[config.mk]
export PLATFORM = ihp-sg13g2
export DESIGN_NAME = instr_loader_encoder
export DESIGN_NICKNAME = d
export VERILOG_FILES = /design/src/rtl/mips_isa_pkg.sv /design/src/rtl/instr_word_encoder.sv /design/src/rtl/instr_loader_encoder.sv
export SDC_FILE = /design/constraint.sdc
export NUM_CORES = 1
export LEC_CHECK = 0
export ABC_CLOCK_PERIOD_IN_PS = 2400
export BUFFER_PORTS_ARGS = -buffer_cell sg13g2_buf_1
export CORE_UTILIZATION = 55
export DETAILED_ROUTE_END_ITERATION = 16
export GPL_TIMING_DRIVEN = 0
export PLACE_DENSITY = 0.94
export SLEW_MARGIN = 25
export SYNTH_ARGS = -nofsm -noshare
export SYNTH_HDL_FRONTEND = slang
export SYNTH_HIERARCHICAL = 1
export SYNTH_SLANG_ARGS = --single-unit
[constraint.sdc]
create_clock -name Clk -period 2.4 [get_ports Clk]
set_input_delay 0.12 -clock Clk [delete_from_list [all_inputs] [get_ports Clk]]
set_output_delay 0.12 -clock Clk [all_outputs]
set_load 0.1 [all_outputs]
[src/rtl/mips_isa_pkg.sv]
// Shared MIPS-subset ISA definitions: mnemonic codes, opcode/funct fields
// and the instruction loader's FSM state encoding. Also used by the decoder.
package mips_isa_pkg;

  // 4-bit mnemonic codes presented by the programming front-end
  localparam logic [3:0] MN_LW   = 4'd0;
  localparam logic [3:0] MN_SW   = 4'd1;
  localparam logic [3:0] MN_BEQ  = 4'd2;
  localparam logic [3:0] MN_ADDI = 4'd3;
  localparam logic [3:0] MN_J    = 4'd4;
  localparam logic [3:0] MN_ANDI = 4'd5;
  localparam logic [3:0] MN_ORI  = 4'd6;
  localparam logic [3:0] MN_ADD  = 4'd7;
  localparam logic [3:0] MN_SUB  = 4'd8;
  localparam logic [3:0] MN_AND  = 4'd9;
  localparam logic [3:0] MN_OR   = 4'd10;
  localparam logic [3:0] MN_SLT  = 4'd11;

  // Primary opcodes
  localparam logic [5:0] OP_RTYPE = 6'b000000;
  localparam logic [5:0] OP_LW    = 6'b100011;
  localparam logic [5:0] OP_SW    = 6'b101011;
  localparam logic [5:0] OP_BEQ   = 6'b000100;
  localparam logic [5:0] OP_ADDI  = 6'b001000;
  localparam logic [5:0] OP_ANDI  = 6'b001100;
  localparam logic [5:0] OP_ORI   = 6'b001101;
  localparam logic [5:0] OP_J     = 6'b000010;

  // R-type funct codes
  localparam logic [5:0] FN_ADD = 6'b100000;
  localparam logic [5:0] FN_SUB = 6'b100010;
  localparam logic [5:0] FN_AND = 6'b100100;
  localparam logic [5:0] FN_OR  = 6'b100101;
  localparam logic [5:0] FN_SLT = 6'b101010;

  // Loader FSM states; ST_PAD is only reachable in the NOP-padding build
  typedef enum logic [2:0] {
    ST_IDLE  = 3'd0,
    ST_LOAD  = 3'd1,
    ST_WRITE = 3'd2,
    ST_DONE  = 3'd3,
    ST_PAD   = 3'd4
  } loader_state_e;

endpackage

[src/rtl/instr_word_encoder.sv]
// Combinational MIPS-subset encoder: mnemonic plus fields in, 32-bit
// instruction word out. valid_o is low for mnemonic codes 12-15.
module instr_word_encoder
  import mips_isa_pkg::*;
(
  input  logic [3:0]  mnemonic_i,
  input  logic [4:0]  rs_i,
  input  logic [4:0]  rt_i,
  input  logic [4:0]  rd_i,
  input  logic [15:0] imm_i,
  input  logic [25:0] target_i,
  output logic [31:0] word_o,
  output logic        valid_o
);

  // Select the instruction format and fixed opcode/funct for the mnemonic
  always_comb begin
    word_o  = 32'h0000_0000;
    valid_o = 1'b1;
    case (mnemonic_i)
      MN_LW:   word_o = {OP_LW,   rs_i, rt_i, imm_i};
      MN_SW:   word_o = {OP_SW,   rs_i, rt_i, imm_i};
      MN_BEQ:  word_o = {OP_BEQ,  rs_i, rt_i, imm_i};
      MN_ADDI: word_o = {OP_ADDI, rs_i, rt_i, imm_i};
      MN_ANDI: word_o = {OP_ANDI, rs_i, rt_i, imm_i};
      MN_ORI:  word_o = {OP_ORI,  rs_i, rt_i, imm_i};
      MN_J:    word_o = {OP_J, target_i};
      MN_ADD:  word_o = {OP_RTYPE, rs_i, rt_i, rd_i, 5'b00000, FN_ADD};
      MN_SUB:  word_o = {OP_RTYPE, rs_i, rt_i, rd_i, 5'b00000, FN_SUB};
      MN_AND:  word_o = {OP_RTYPE, rs_i, rt_i, rd_i, 5'b00000, FN_AND};
      MN_OR:   word_o = {OP_RTYPE, rs_i, rt_i, rd_i, 5'b00000, FN_OR};
      MN_SLT:  word_o = {OP_RTYPE, rs_i, rt_i, rd_i, 5'b00000, FN_SLT};
      default: valid_o = 1'b0;
    endcase
  end

endmodule

[src/rtl/instr_loader_encoder.sv]
// Instruction loader: accepts one instruction per handshake, encodes it and
// writes it to consecutive instruction-memory words from BASE_ADDR.
// Optional macro INSTR_LOADER_NOP_PAD_EN: after the Last word, fill the rest
// of the address space with NOPs (32'h0) before reporting Done.
//
// Handshake: an instruction is taken on a rising edge where InValid and
// InReady are both high. InReady is high only in LOAD, and never depends on
// InValid. A taken valid instruction is written one cycle later (WRITE).
// StateDbg exposes the FSM state for observation only.
module instr_loader_encoder
  import mips_isa_pkg::*;
#(
  parameter int ADDR_W    = 6,
  parameter int BASE_ADDR = 0
) (
  input  logic              Clk,
  input  logic              Rst_n,
  input  logic              Start,
  input  logic              InValid,
  output logic              InReady,
  input  logic [3:0]        Mnemonic,
  input  logic [4:0]        Rs,
  input  logic [4:0]        Rt,
  input  logic [4:0]        Rd,
  input  logic [15:0]       Imm,
  input  logic [25:0]       Target,
  input  logic              Last,
  output logic              MemWe,
  output logic [ADDR_W-1:0] MemAddr,
  output logic [31:0]       MemWData,
  output logic [ADDR_W:0]   Count,
  output logic              Busy,
  output logic              Done,
  output logic              Error,
  output logic              Full,
  output logic [2:0]        StateDbg
);

  localparam logic [ADDR_W-1:0] BASE      = ADDR_W'(BASE_ADDR);
  localparam logic [ADDR_W-1:0] LAST_ADDR = '1;
  localparam logic [ADDR_W-1:0] ADDR_ONE  = ADDR_W'(1);
  localparam logic [ADDR_W:0]   CNT_ONE   = (ADDR_W+1)'(1);

  loader_state_e     state_q, state_d;
  logic [ADDR_W-1:0] addr_q, addr_d;
  logic [ADDR_W:0]   count_q, count_d;
  logic [31:0]       word_q, word_d;
  logic              last_q, last_d;
  logic              error_q, error_d;
  logic              full_q, full_d;

  logic [31:0]       enc_word;
  logic              enc_valid;

  instr_word_encoder u_enc (
    .mnemonic_i (Mnemonic),
    .rs_i       (Rs),
    .rt_i       (Rt),
    .rd_i       (Rd),
    .imm_i      (Imm),
    .target_i   (Target),
    .word_o     (enc_word),
    .valid_o    (enc_valid)
  );

  // State and datapath registers; reset aborts any session immediately
  always_ff @(posedge Clk or negedge Rst_n) begin
    if (!Rst_n) begin
      state_q <= ST_IDLE;
      addr_q  <= BASE;
      count_q <= '0;
      word_q  <= '0;
      last_q  <= 1'b0;
      error_q <= 1'b0;
      full_q  <= 1'b0;
    end else begin
      state_q <= state_d;
      addr_q  <= addr_d;
      count_q <= count_d;
      word_q  <= word_d;
      last_q  <= last_d;
      error_q <= error_d;
      full_q  <= full_d;
    end
  end

  // Next-state and output decode
  always_comb begin
    state_d  = state_q;
    addr_d   = addr_q;
    count_d  = count_q;
    word_d   = word_q;
    last_d   = last_q;
    error_d  = error_q;
    full_d   = full_q;
    InReady  = 1'b0;
    MemWe    = 1'b0;
    MemAddr  = '0;
    MemWData = '0;
    Busy     = 1'b0;
    Done     = 1'b0;
    case (state_q)
      ST_IDLE, ST_DONE: begin
        Done = (state_q == ST_DONE);
        if (Start) begin
          state_d = ST_LOAD;
          addr_d  = BASE;
          count_d = '0;
          error_d = 1'b0;
          full_d  = 1'b0;
        end
      end
      ST_LOAD: begin
        Busy    = 1'b1;
        InReady = 1'b1;
        if (InValid) begin
          if (enc_valid) begin
            word_d  = enc_word;
            last_d  = Last;
            state_d = ST_WRITE;
          end else begin
            // Bad mnemonic: flag it, write nothing, keep accepting
            error_d = 1'b1;
            if (Last) state_d = ST_DONE;
          end
        end
      end
      ST_WRITE: begin
        Busy     = 1'b1;
        MemWe    = 1'b1;
        MemAddr  = addr_q;
        MemWData = word_q;
        addr_d   = addr_q + ADDR_ONE;
        count_d  = count_q + CNT_ONE;
        if (last_q) begin
`ifdef INSTR_LOADER_NOP_PAD_EN
          // Nothing left to pad when the last word hit the top address
          state_d = (addr_q == LAST_ADDR) ? ST_DONE : ST_PAD;
`else
          state_d = ST_DONE;
`endif
        end else if (addr_q == LAST_ADDR) begin
          full_d  = 1'b1;
          state_d = ST_DONE;
        end else begin
          state_d = ST_LOAD;
        end
      end
`ifdef INSTR_LOADER_NOP_PAD_EN
      ST_PAD: begin
        Busy     = 1'b1;
        MemWe    = 1'b1;
        MemAddr  = addr_q;
        MemWData = 32'h0000_0000;
        addr_d   = addr_q + ADDR_ONE;
        count_d  = count_q + CNT_ONE;
        if (addr_q == LAST_ADDR) state_d = ST_DONE;
      end
`endif
      default: state_d = ST_IDLE;
    endcase
  end

  assign Count    = count_q;
  assign Error    = error_q;
  assign Full     = full_q;
  assign StateDbg = state_q;

endmodule

* Yosys cells after proc, flatten, opt, wreduce, memory -nomap -nowiden
Cells that the tools add are included.
** Operators by class
- Add/subtract/negate cells :: 2
- $mul :: 0
- Div/mod/pow operators :: 0
- Magnitude comparators :: 0
- Equal/unequal tests :: 21
- Shift-type cells :: 0
- Multiplexer cells :: 26
- Bitwise logic cells :: 0
- Reductions and logical operators :: 12
** Operator list (number)
- case mux 32 bit (12 select lines) :: 1
- 2-to-1 mux 32 bit :: 1
- == test 4 x 3 -> 1 bit, second input constant :: 4
- == test 4 bit, second input constant :: 4
- case mux 7 bit (2 select lines) :: 1
- 2-to-1 mux 3 bit :: 4
- 2-to-1 mux 6 bit :: 2
- case mux 6 bit (2 select lines) :: 1
- OR reduction 12 bit :: 1
- 2-to-1 mux 1 bit :: 10
- != test 2 bit, second input constant :: 5
- case mux 3 bit (3 select lines) :: 1
- == test 4 x 2 -> 1 bit, second input constant :: 2
- AND reduction 4 bit :: 2
- adder 7 x 1 -> 7 bit, second input constant :: 1
- 2-to-1 mux 7 bit :: 1
- adder 6 x 1 -> 6 bit, second input constant :: 1
- == test 3 x 2 -> 1 bit, second input constant :: 2
- == test 6 bit, second input constant :: 1
- AND reduction 3 bit :: 2
- == test 4 x 1 -> 1 bit, second input constant :: 1
- logical NOT 4 bit :: 1
- 2-to-1 mux 2 bit :: 2
- case mux 1 bit (2 select lines) :: 2
- other kinds (6) :: 8
** Storage, ports and cells
- Register bits :: 51
- Latch bits :: 0
- Memory bits (writable) :: 0
- Bits in read-only memories :: 0
- Input bits :: 66
- Output and inout bits :: 54
- Memories kept :: 0

* Longest topological paths before layout
Gate-level depths: netlist (run 1).
- Word-level depth :: 6
- Mapped depth :: 7
- Mapped depth without buffers :: 5

* By module
Netlist (run 1), hierarchy kept.
** Modules (own cells, without submodules)
- instr_loader_encoder :: instances 1, cells each 208, area each 4331.0 um^2, sequential area each 2449.4 um^2
- instr_word_encoder :: instances 1, cells each 110, area each 1044.3 um^2, sequential area each 0.0 um^2

* Worst setup path before layout (run 1)
OpenSTA, ideal clock, no wires.
- Kind :: reg-to-output
- Start :: register state_q[1], in the netlist StateDbg[1]
- End :: output MemAddr[1]
- Data arrival time :: 1.504 ns
- Data required time :: 2.280 ns
- Setup slack :: 0.776 ns
- Stages on the path, launching flop included :: 6
- Path buffers :: 2
- Cell sequence :: dfrbpq_1 -> nand2b_1 -> inv_1 -> buf_2 -> buf_2 -> and2_1
** Between the ends
- Cells in the longest elaborated chain, start to end :: 2
** Ends and longest elaborated chain
- start: declaration :: RTL line instr_loader_encoder.sv:44 : loader_state_e state_q, state_d;
- start signal: assignment :: RTL line instr_loader_encoder.sv:77 : state_q <= state_d;
- == test 3 x 2 -> 1 bit :: RTL line instr_loader_encoder.sv:102 : case (state_q)
- 2-to-1 mux 6 bit :: RTL line instr_loader_encoder.sv:102
- end: declaration :: RTL line instr_loader_encoder.sv:29 : output logic [ADDR_W-1:0] MemAddr,
No other way between the ends.

* Worst setup path in the final report (run 1)
- Start :: register state_q[0], in the netlist StateDbg[0]
- End :: output MemWData[26]
** Between the ends
- Cells in the longest elaborated chain, start to end :: 2
** Ends and longest elaborated chain
- == test 3 x 2 -> 1 bit :: RTL line instr_loader_encoder.sv:102
- 2-to-1 mux 32 bit :: RTL line instr_loader_encoder.sv:102
- end: declaration :: RTL line instr_loader_encoder.sv:30 : output logic [31:0] MemWData,
No other way between the ends.

==> out/qor.csv, run 1 <==
metric,value,unit
Setup CP Type,reg2out,
final wirelength,12.6,mm
# diodes,0,
setup violators final,0,
Setup Buffers After CTS,0,
clk_skew,0.00547,ns
max_slew headroom,82.3,%
RSZ-0062 raised after global routing,no,
post-synthesis compound-gate area fraction,13.5,%
Mapped Area,5380,sq um
type of origin of the critical path,flip-flop,
Critical Path End Type,output port,
Gate Count Post-Synth,318,
initial antenna violation count,0,
final hold vios,0,
num rows,25,
Seq cells post-synth,50,
worst-path fanout max,8,
routed length on Metal2,6.81,mm
Syn Area/Cell,16.9,sq um
routed wl Metal3,5.37,mm
Die X-Extent,134,um
hold_buf cts,0,
Final Critical Period,2.01,ns
all-layer global routing usage,9.57,%
worst hold slack,0.0881,ns
post-route ant nets,0,
Worst Tran Pin Value,0.443,ns
nets@finish,540,
cts repair resizes,0,
Tcrit/Tclk final,83.5,%
proportion of layout cells with a drive suffix above 1,6.49,%
simple-gate share of the synthesized area,18.7,%
Synth cell types,29,
pins over their fanout limit,0,
DRC,0,
I/O Pins,120,
hold path start,Last,
Top Metal Used,Metal4,
total CTS buffers,9,
GRT overflow,0,
Starting Density,57.8,%
GP Congestion,0.592,
register area share after synthesis,45.6,%
status,"complete, no violations",
Tapcell Cnt,0,
vias per cell,5.86,
CTS root buf,buf_4,
main combinational cell family by area after synthesis,simple AND/OR/NAND/NOR gates,
vias in the first global route,2813,
PortBufs,116,
multiplexer share of the synthesized area,12.2,%
clock tree buffer depth,2,
Worst Setup SP,StateDbg[0],
Vias,2803,
largest net degree at the start of global routing,11,
count of pins over their slew limit,0,
Max Cap Viol,0,
Leak,215,nW
drt pass-1 iters,4,
Syn. warnings,4,
Max H-tree Level,3,
critical path data arrival time,1.89,ns
XOR/XNOR Fraction of Synth Area,0.270,%
clk sinks,50,
post-route setup TNS,0,ns
Hold Crit Class,in2reg,
Wirelength per Cell,26.4,um
Core Footprint,9300,sq um
P&R area growth vs syn,22.6,%
Mapped Nets,384,
CP Data Required Time,2.28,ns
Max IR drop VDD,0.00419,V
iteration-0 DRC count of the detailed router,310,
Clock transition at path regs,0.05,ns
CTS tree,built,
r2r startpoint,StateDbg[0],
DIE HEIGHT,134,um
Clock Latency Late Sink,0.23,ns
DP Wirelength,10.5,mm
Metal4 Routed Length,430,um
die area,17900,sq um
Fmax achieved,0.499,GHz
first-pass GRT wire length,19.0,mm
pwr/cell area,501,nW/um^2
-- path summary, 6_finish.rpt --
kind | cells past startpoint | slack [ns] | to
hold / removal | 2 | 0.09 | last_q
min in group asynchronous | 2 | 0.24 | word_q[30]
setup reg to reg | 9 | 0.93 | addr_q[3]
hold reg to reg | 2 | 0.31 | Error
setup / recovery | 9 | 0.39 | MemWData[26]
max in group asynchronous | 4 | 1.58 | word_q[10]
-- layout by cell type (no fill, tap or decap), types with 6 or more instances in the layout --
master	count
nor2b_1	8
buf_2	7
a22oi_1	22
a21oi_1	15
inv_1	28
nand3_1	6
mux2_1	36
a21o_1	7
nor2_1	11
and2_1	40
buf_1	151
buf_4	12
nand2b_1	11
nand2_1	21
o21ai_1	19
dfrbpq_1	50
-- cell families (layout without fill, tap and decap cells) --
kind of cell           Yosys count  in the layout
AO/OA/AOI/OAI                   69             69
XOR/XNOR                         1              1
buffers and inverters           47            207
flip-flops                      50             50
multiplexers                    36             36
other                            2              2
AND/OR/NAND/NOR                113            113
-- routing by layer --
| layer | global-route usage [%] | vias up |
|---|---|---|
| Metal1 | - | 1433 |
| Metal2 | 25.2 | 1287 |
| Metal3 | 14.2 | 83 |
| Metal4 | 0.236 | 0 |
| Metal5 | 0 | - |
-- cells in the mapped netlist (all sizes together) --
| cell | instances | area, sq um |
|---|---|---|
| o21ai | 19 | 172 |
| dfrbpq | 50 | 2450 |
| and2 | 40 | 363 |
| xnor2 | 1 | 14.5 |
| a21oi | 16 | 151 |
| nor2b | 8 | 72.6 |
| a221oi | 5 | 72.6 |
| nand2b | 12 | 114 |
| inv | 24 | 134 |
| or2 | 3 | 27.2 |
| nor2 | 11 | 79.8 |
| and3 | 5 | 63.5 |
| tielo | 2 | 14.5 |
| nand4 | 1 | 10.9 |
| nand2 | 21 | 152 |
| mux2 | 36 | 653 |
| a22oi | 22 | 239 |
| a21o | 7 | 88.9 |
| nor4 | 1 | 21.8 |
| buf | 23 | 381 |
| nand3 | 6 | 54.4 |
| nor3 | 5 | 45.4 |
-- final cells by class --
class	count	area, sq um
Buffer	23	381
Multi-Input combinational cell	219	2400
Fill cell	426	2710
Inverter	24	134
Clock inverter	6	32.7
Timing Repair Buffer	145	1050
Tie cell	2	14.5
Sequential cell	50	2450
Clock buffer	9	131
-- worst max-delay path, cell delays in order (launching register included) --
cell and delay, ns:
dfrbpq_1 0.19, buf_1 0.15, nand2b_1 0.15, inv_1 0.06, buf_2 0.10, buf_1 0.19
buf_2 0.15, buf_1 0.17, and2_1 0.14, buf_1 0.35
-- power breakdown --
| part | switching (mW) | internal (mW) |
|---|---|---|
| Combinational | 0.853 | 0.415 |
| Sequential | 0.134 | 1.56 |
| Clock | 0.189 | 0.146 |
| Total | 1.18 | 2.12 |
-- through the flow --
step / cell area [sq um] / instances / power (mW) / util [%] / setup WS [ns]
floorplan: 5380 / 318 / 2.69 / - / 0.776
global placement: 6220 / 434 / 2.91 / 66.9 / 0.876
detailed placement: 6420 / 462 / 2.99 / 69.1 / 0.640
CTS: 6580 / 477 / 3.31 / 70.8 / 0.362
global route: 6590 / 478 / 3.44 / 70.9 / 0.233
finish: 6590 / 478 / 3.30 / 70.9 / 0.395
-- state kept, by name (all words and copies together), names as in the netlist --
name	flops
word_q	32
Count	7
addr_q	6
StateDbg	2
Error	1
Full	1
last_q	1
Power figures use the tool's default switching activity.
==> inputs of run 2 (changes only) <==
- ABC_CLOCK_PERIOD_IN_PS: 2400 -> 1800
- CORE_UTILIZATION: 55 -> 46
- PLACE_DENSITY: 0.94 -> 0.85
- clock period: 2.4 -> 1.8 ns (I/O delays scaled with it)
==> run 2 against run 1 <==
  * Combinational power up 37%
  * Die area grew 14%
  * Worst setup slack got worse by 0.25 ns
  * Via count increased by 0.21%
  * Global-route usage decreased by 0.88 points
  * Utilization shrank 12 points
  * Register-to-register slack lost 0.55 ns
  * Critical path type unchanged
==> out/qor.csv, run 2 (synthesis gave the netlist of run 1 again) <==
metric,value,unit
Die X-Extent,143,um
Clock transition at path regs,0.05,ns
Setup Buffers After CTS,0,
clk sinks,50,
Worst Tran Pin Value,0.449,ns
setup violators final,0,
Largest register FFs,32,
first-pass GRT wire length,19.6,mm
max_slew headroom,82.1,%
Clock Latency Late Sink,0.23,ns
Hold Crit Class,in2reg,
FF/Latch Area,2450,sq um
"commonest non-fill, non-tap cell in the layout",buf_1,
iteration-0 DRC count of the detailed router,266,
# diodes,0,
critical path data arrival time,1.56,ns
drt pass-1 iters,4,
# fillers,631,
Core Footprint,11400,sq um
CTS root buf,buf_4,
Sw Ratio,35.4,%
Max Cap Viol,0,
Top reg by flops,word_q,
"commonest cells after routing, fill and taps aside","116 x buf_1, 50 x dfrbpq_1, 40 x and2_1, 36 x mux2_1, 28 x inv_1",
PortBufs,116,
DIE HEIGHT,143,um
proportion of layout cells with a drive suffix above 1,13.6,%
Sw Pwr,1.58,mW
DRC,0,
fin cells,477,
Placed Instances,462,
total CTS buffers,9,
Tapcell Cnt,0,
hold depth,2,
placed inst area,6420,sq um
R2R depth,8,
CTS tree,built,
DP Wirelength,10.9,mm
GP Congestion,0.538,
Fmax achieved,0.606,GHz
vias per cell,5.89,
I/O Pins,120,
clock tree buffer depth,2,
post-route ant nets,0,
clk_skew,0.00339,ns
vias in the first global route,2889,
nets@finish,539,
Max H-tree Level,3,
Tcrit/Tclk final,91.7,%
count of pins over their slew limit,0,
clock power share,10.0,%
pins over their fanout limit,0,
initial antenna violation count,0,
multi-input gate area in the final layout,2400,sq um
Final Util,59.1,%
Vias,2809,
Comb pwr share,39.1,%
hold_buf cts,0,
Critical Path End Type,output port,
Leak,331,nW
GRT overflow,0,
P&R area growth vs syn,25.1,%
status,"complete, no violations",
worst-path fanout max,8,
pwr/cell area,661,nW/um^2
num rows,28,
die area,20500,sq um
CP Data Required Time,1.71,ns
Wirelength per Cell,27.6,um
total chip power,4.45,mW
final wirelength,13.2,mm
Pint,2.87,mW
Starting Density,47.2,%
type of origin of the critical path,flip-flop,
Setup CP Type,reg2out,
Max IR drop VDD,0.0109,V
post-route cell area,6730,sq um
RSZ-0062 raised after global routing,no,
all-layer global routing usage,8.69,%
part of the power in registers,50.9,%
post-route setup TNS,0,ns
Final Critical Period,1.65,ns
final hold vios,0,
largest net degree at the start of global routing,9,
cts repair resizes,30,
-- run 2: cell count changes in the layout (fill, tap and decap cells not counted), sizes merged --
cell	previous run	this run
buf	177	176
-- run 2: layer usage --
layer   global-route usage [%]  wire (um)
Metal2                    22.0       6760
Metal3                    13.2       5720
Metal4                   0.707        695
Metal5                       0          0
-- run 2: final cells by class --
type,count,share of cell area (%)
sequential,50,36.4
multi-input combinational,219,35.6
timing repair buffer,144,17.7
buffer,23,5.66
inverter,24,2.00
clock buffer,9,1.94
clock inverter,6,0.485
tie,2,0.216
-- run 2: worst max-delay path, cell delays in order, from the launching register on --
cell	delay, ns
dfrbpq_1	0.18
buf_1	0.13
nand2b_1	0.14
inv_1	0.06
buf_2	0.09
buf_2	0.14
buf_2	0.11
buf_1	0.14
and2_1	0.12
buf_2	0.21
-- run 2: power by group through the flow --
stage	combinational [mW]	sequential, mW	clock [mW]
after CTS	1.72	2.26	0.459
after global routing	1.84	2.30	0.498
final	1.74	2.26	0.446
after detailed placement	1.70	2.28	0
after floorplan	1.14	2.45	0
after global placement	1.61	2.27	0
-- run 2: worst paths after layout --
check | from | endpoint | slack (ns)
setup / recovery | StateDbg[0] | MemWData[11] | 0.15
hold / removal | Last | last_q | 0.06
setup reg to reg | StateDbg[0] | word_q[2] | 0.38
hold reg to reg | Count[2] | Count[2] | 0.31
max in group asynchronous | Rst_n | word_q[17] | 1.18
min in group asynchronous | Rst_n | word_q[7] | 0.28
-- run 2: through the flow --
stage,setup WS (ns),hold WS (ns)
after floorplan,0.206,0.171
after global placement,0.271,0.285
after detailed placement,0.116,0.299
after CTS,0.00150,0.0505
after global routing,0.000510,0.0457
final,0.149,0.0640
==> inputs of run 3 (changes only) <==
- PLACE_DENSITY: 0.85 -> 0.78
==> run 3 against run 2 <==
  * Clock power down 2%
  * First-iteration DRC count shrank 39%
  * Final cell count is the same
  * Sequential power about the same
  * Largest cell class unchanged
  * Largest power group unchanged
==> out/qor.csv, run 3 (synthesis gave the netlist of run 1 again) <==
metric,value,unit
status,"complete, no violations",
total chip power,4.44,mW
Setup Buffers After CTS,0,
hold depth,2,
Tapcell Cnt,0,
Max H-tree Level,3,
r2r startpoint,StateDbg[0],
Crit path top cell by count,buf_2,
CTS tree,built,
critical path data arrival time,1.55,ns
clock tree buffer depth,2,
CTS root buf,buf_4,
setup violators final,0,
all-layer global routing usage,8.41,%
Wirelength per Cell,25.9,um
"commonest cells after routing, fill and taps aside","114 x buf_1, 50 x dfrbpq_1, 40 x and2_1, 40 x buf_4, 36 x mux2_1",
Die X-Extent,143,um
"Cell Chain, Critical Path",buf_1 -> nand2b_1 -> inv_1 -> buf_2 -> buf_2 -> buf_2 -> and2_1 -> buf_1,
vias in the first global route,2911,
post-route cell area,6800,sq um
final hold vios,0,
clock power share,9.8,%
CP peak stage delay,0.34,ns
Fmax achieved,0.611,GHz
hold_buf cts,0,
count of pins over their slew limit,0,
GP Congestion,0.576,
Clock Latency Late Sink,0.23,ns
clk sinks,50,
num rows,28,
Worst Tran Pin Value,0.431,ns
GRT overflow,0,
DP Wirelength,10.2,mm
Tcrit/Tclk final,90.9,%
max_slew headroom,82.8,%
Vias,2714,
Setup CP Type,reg2out,
# fillers,602,
post-route ant nets,0,
critical path's top delay family,buffers and inverters,
pins over their fanout limit,0,
P&R area growth vs syn,26.5,%
CP Data Required Time,1.71,ns
clk_skew,0.00455,ns
Final Critical Period,1.64,ns
Largest register FFs,32,
iteration-0 DRC count of the detailed router,162,
Worst Setup SP,StateDbg[0],
first-pass GRT wire length,19.2,mm
type of origin of the critical path,flip-flop,
Place WS,0.0940,ns
placed inst area,6410,sq um
pwr/cell area,653,nW/um^2
Comb pwr share,39.4,%
post-route setup TNS,0,ns
drt pass-1 iters,4,
Hold Crit Class,in2reg,
R2R depth,8,
final wirelength,12.4,mm
Max IR drop VDD,0.00693,V
Sw Ratio,34.9,%
Sw Pwr,1.55,mW
Critical Path End Type,output port,
Clock transition at path regs,0.05,ns
initial antenna violation count,0,
Starting Density,47.2,%
FF/Latch Area,2450,sq um
proportion of layout cells with a drive suffix above 1,14.0,%
CP max-delay cell,buf_1,
Worst path depth,8,
nets@finish,539,
die area,20500,sq um
worst-path fanout max,8,
Top reg by flops,word_q,
worst setup margin,0.164,ns
total CTS buffers,9,
multi-input gate area in the final layout,2400,sq um
"commonest non-fill, non-tap cell in the layout",buf_1,
Max Cap Viol,0,
# diodes,0,
Pint,2.89,mW
largest net degree at the start of global routing,11,
DRC,0,
RSZ-0062 raised after global routing,no,
buffers and inverters on the worst path,6,
Leak,333,nW
DIE HEIGHT,143,um
I/O Pins,120,
Core Footprint,11400,sq um
worst hold slack,0.0631,ns
part of the power in registers,50.7,%
vias per cell,5.69,
PortBufs,116,
hold path start,Last,
-- run 3: worst register-to-register path, delay by kind of cell, from the launching register on --
family	cells	stage delay [ns]
mux	1	0.22
simple gates	2	0.31
buf+inv	5	0.63
flops	1	0.19
-- run 3: per-stage QoR --
step / utilization, % / instances
3_3_place_gp: 54.6 / 434
6_report: 59.8 / 477
3_5_place_dp: 56.4 / 461
2_1_floorplan: - / 318
5_1_grt: 59.8 / 477
4_1_cts: 59.1 / 476
-- run 3: path summary, 6_finish.rpt --
check | slack [ns] | endpoint
max | 0.16 | MemAddr[1]
min | 0.06 | last_q
max reg2reg | 0.33 | word_q[7]
min reg2reg | 0.31 | Error
max in group asynchronous | 1.01 | word_q[14]
min in group asynchronous | 0.24 | word_q[2]
-- run 3: layer usage --
layer	wire length, um	vias to the layer above	GRT usage (%)
Metal1	-	1434	-
Metal2	6580	1212	21.2
Metal3	5500	68	13.2
Metal4	287	0	0.137
Metal5	0	-	0
-- run 3: power by group through the flow --
stage	combinational [mW]	clock, mW	sequential (mW)
floorplan	1.14	0	2.45
global route	1.87	0.495	2.30
detailed placement	1.70	0	2.27
global placement	1.61	0	2.28
finish	1.75	0.437	2.25
CTS	1.74	0.450	2.26
-- run 3: cell type report --
| class | count | area share, % |
|---|---|---|
| clock buffers | 9 | 1.92 |
| inverters | 24 | 1.97 |
| repair buffers | 144 | 18.6 |
| tie cells | 2 | 0.213 |
| clock inverters | 6 | 0.480 |
| multi-input cells | 219 | 35.2 |
| flip-flops and latches | 50 | 36.0 |
| plain buffers | 23 | 5.60 |
-- run 3: timing repair --
action	CTS	global route
gates resized for setup	47	17
setup endpoints to repair	31	39
hold endpoints to repair	0	0
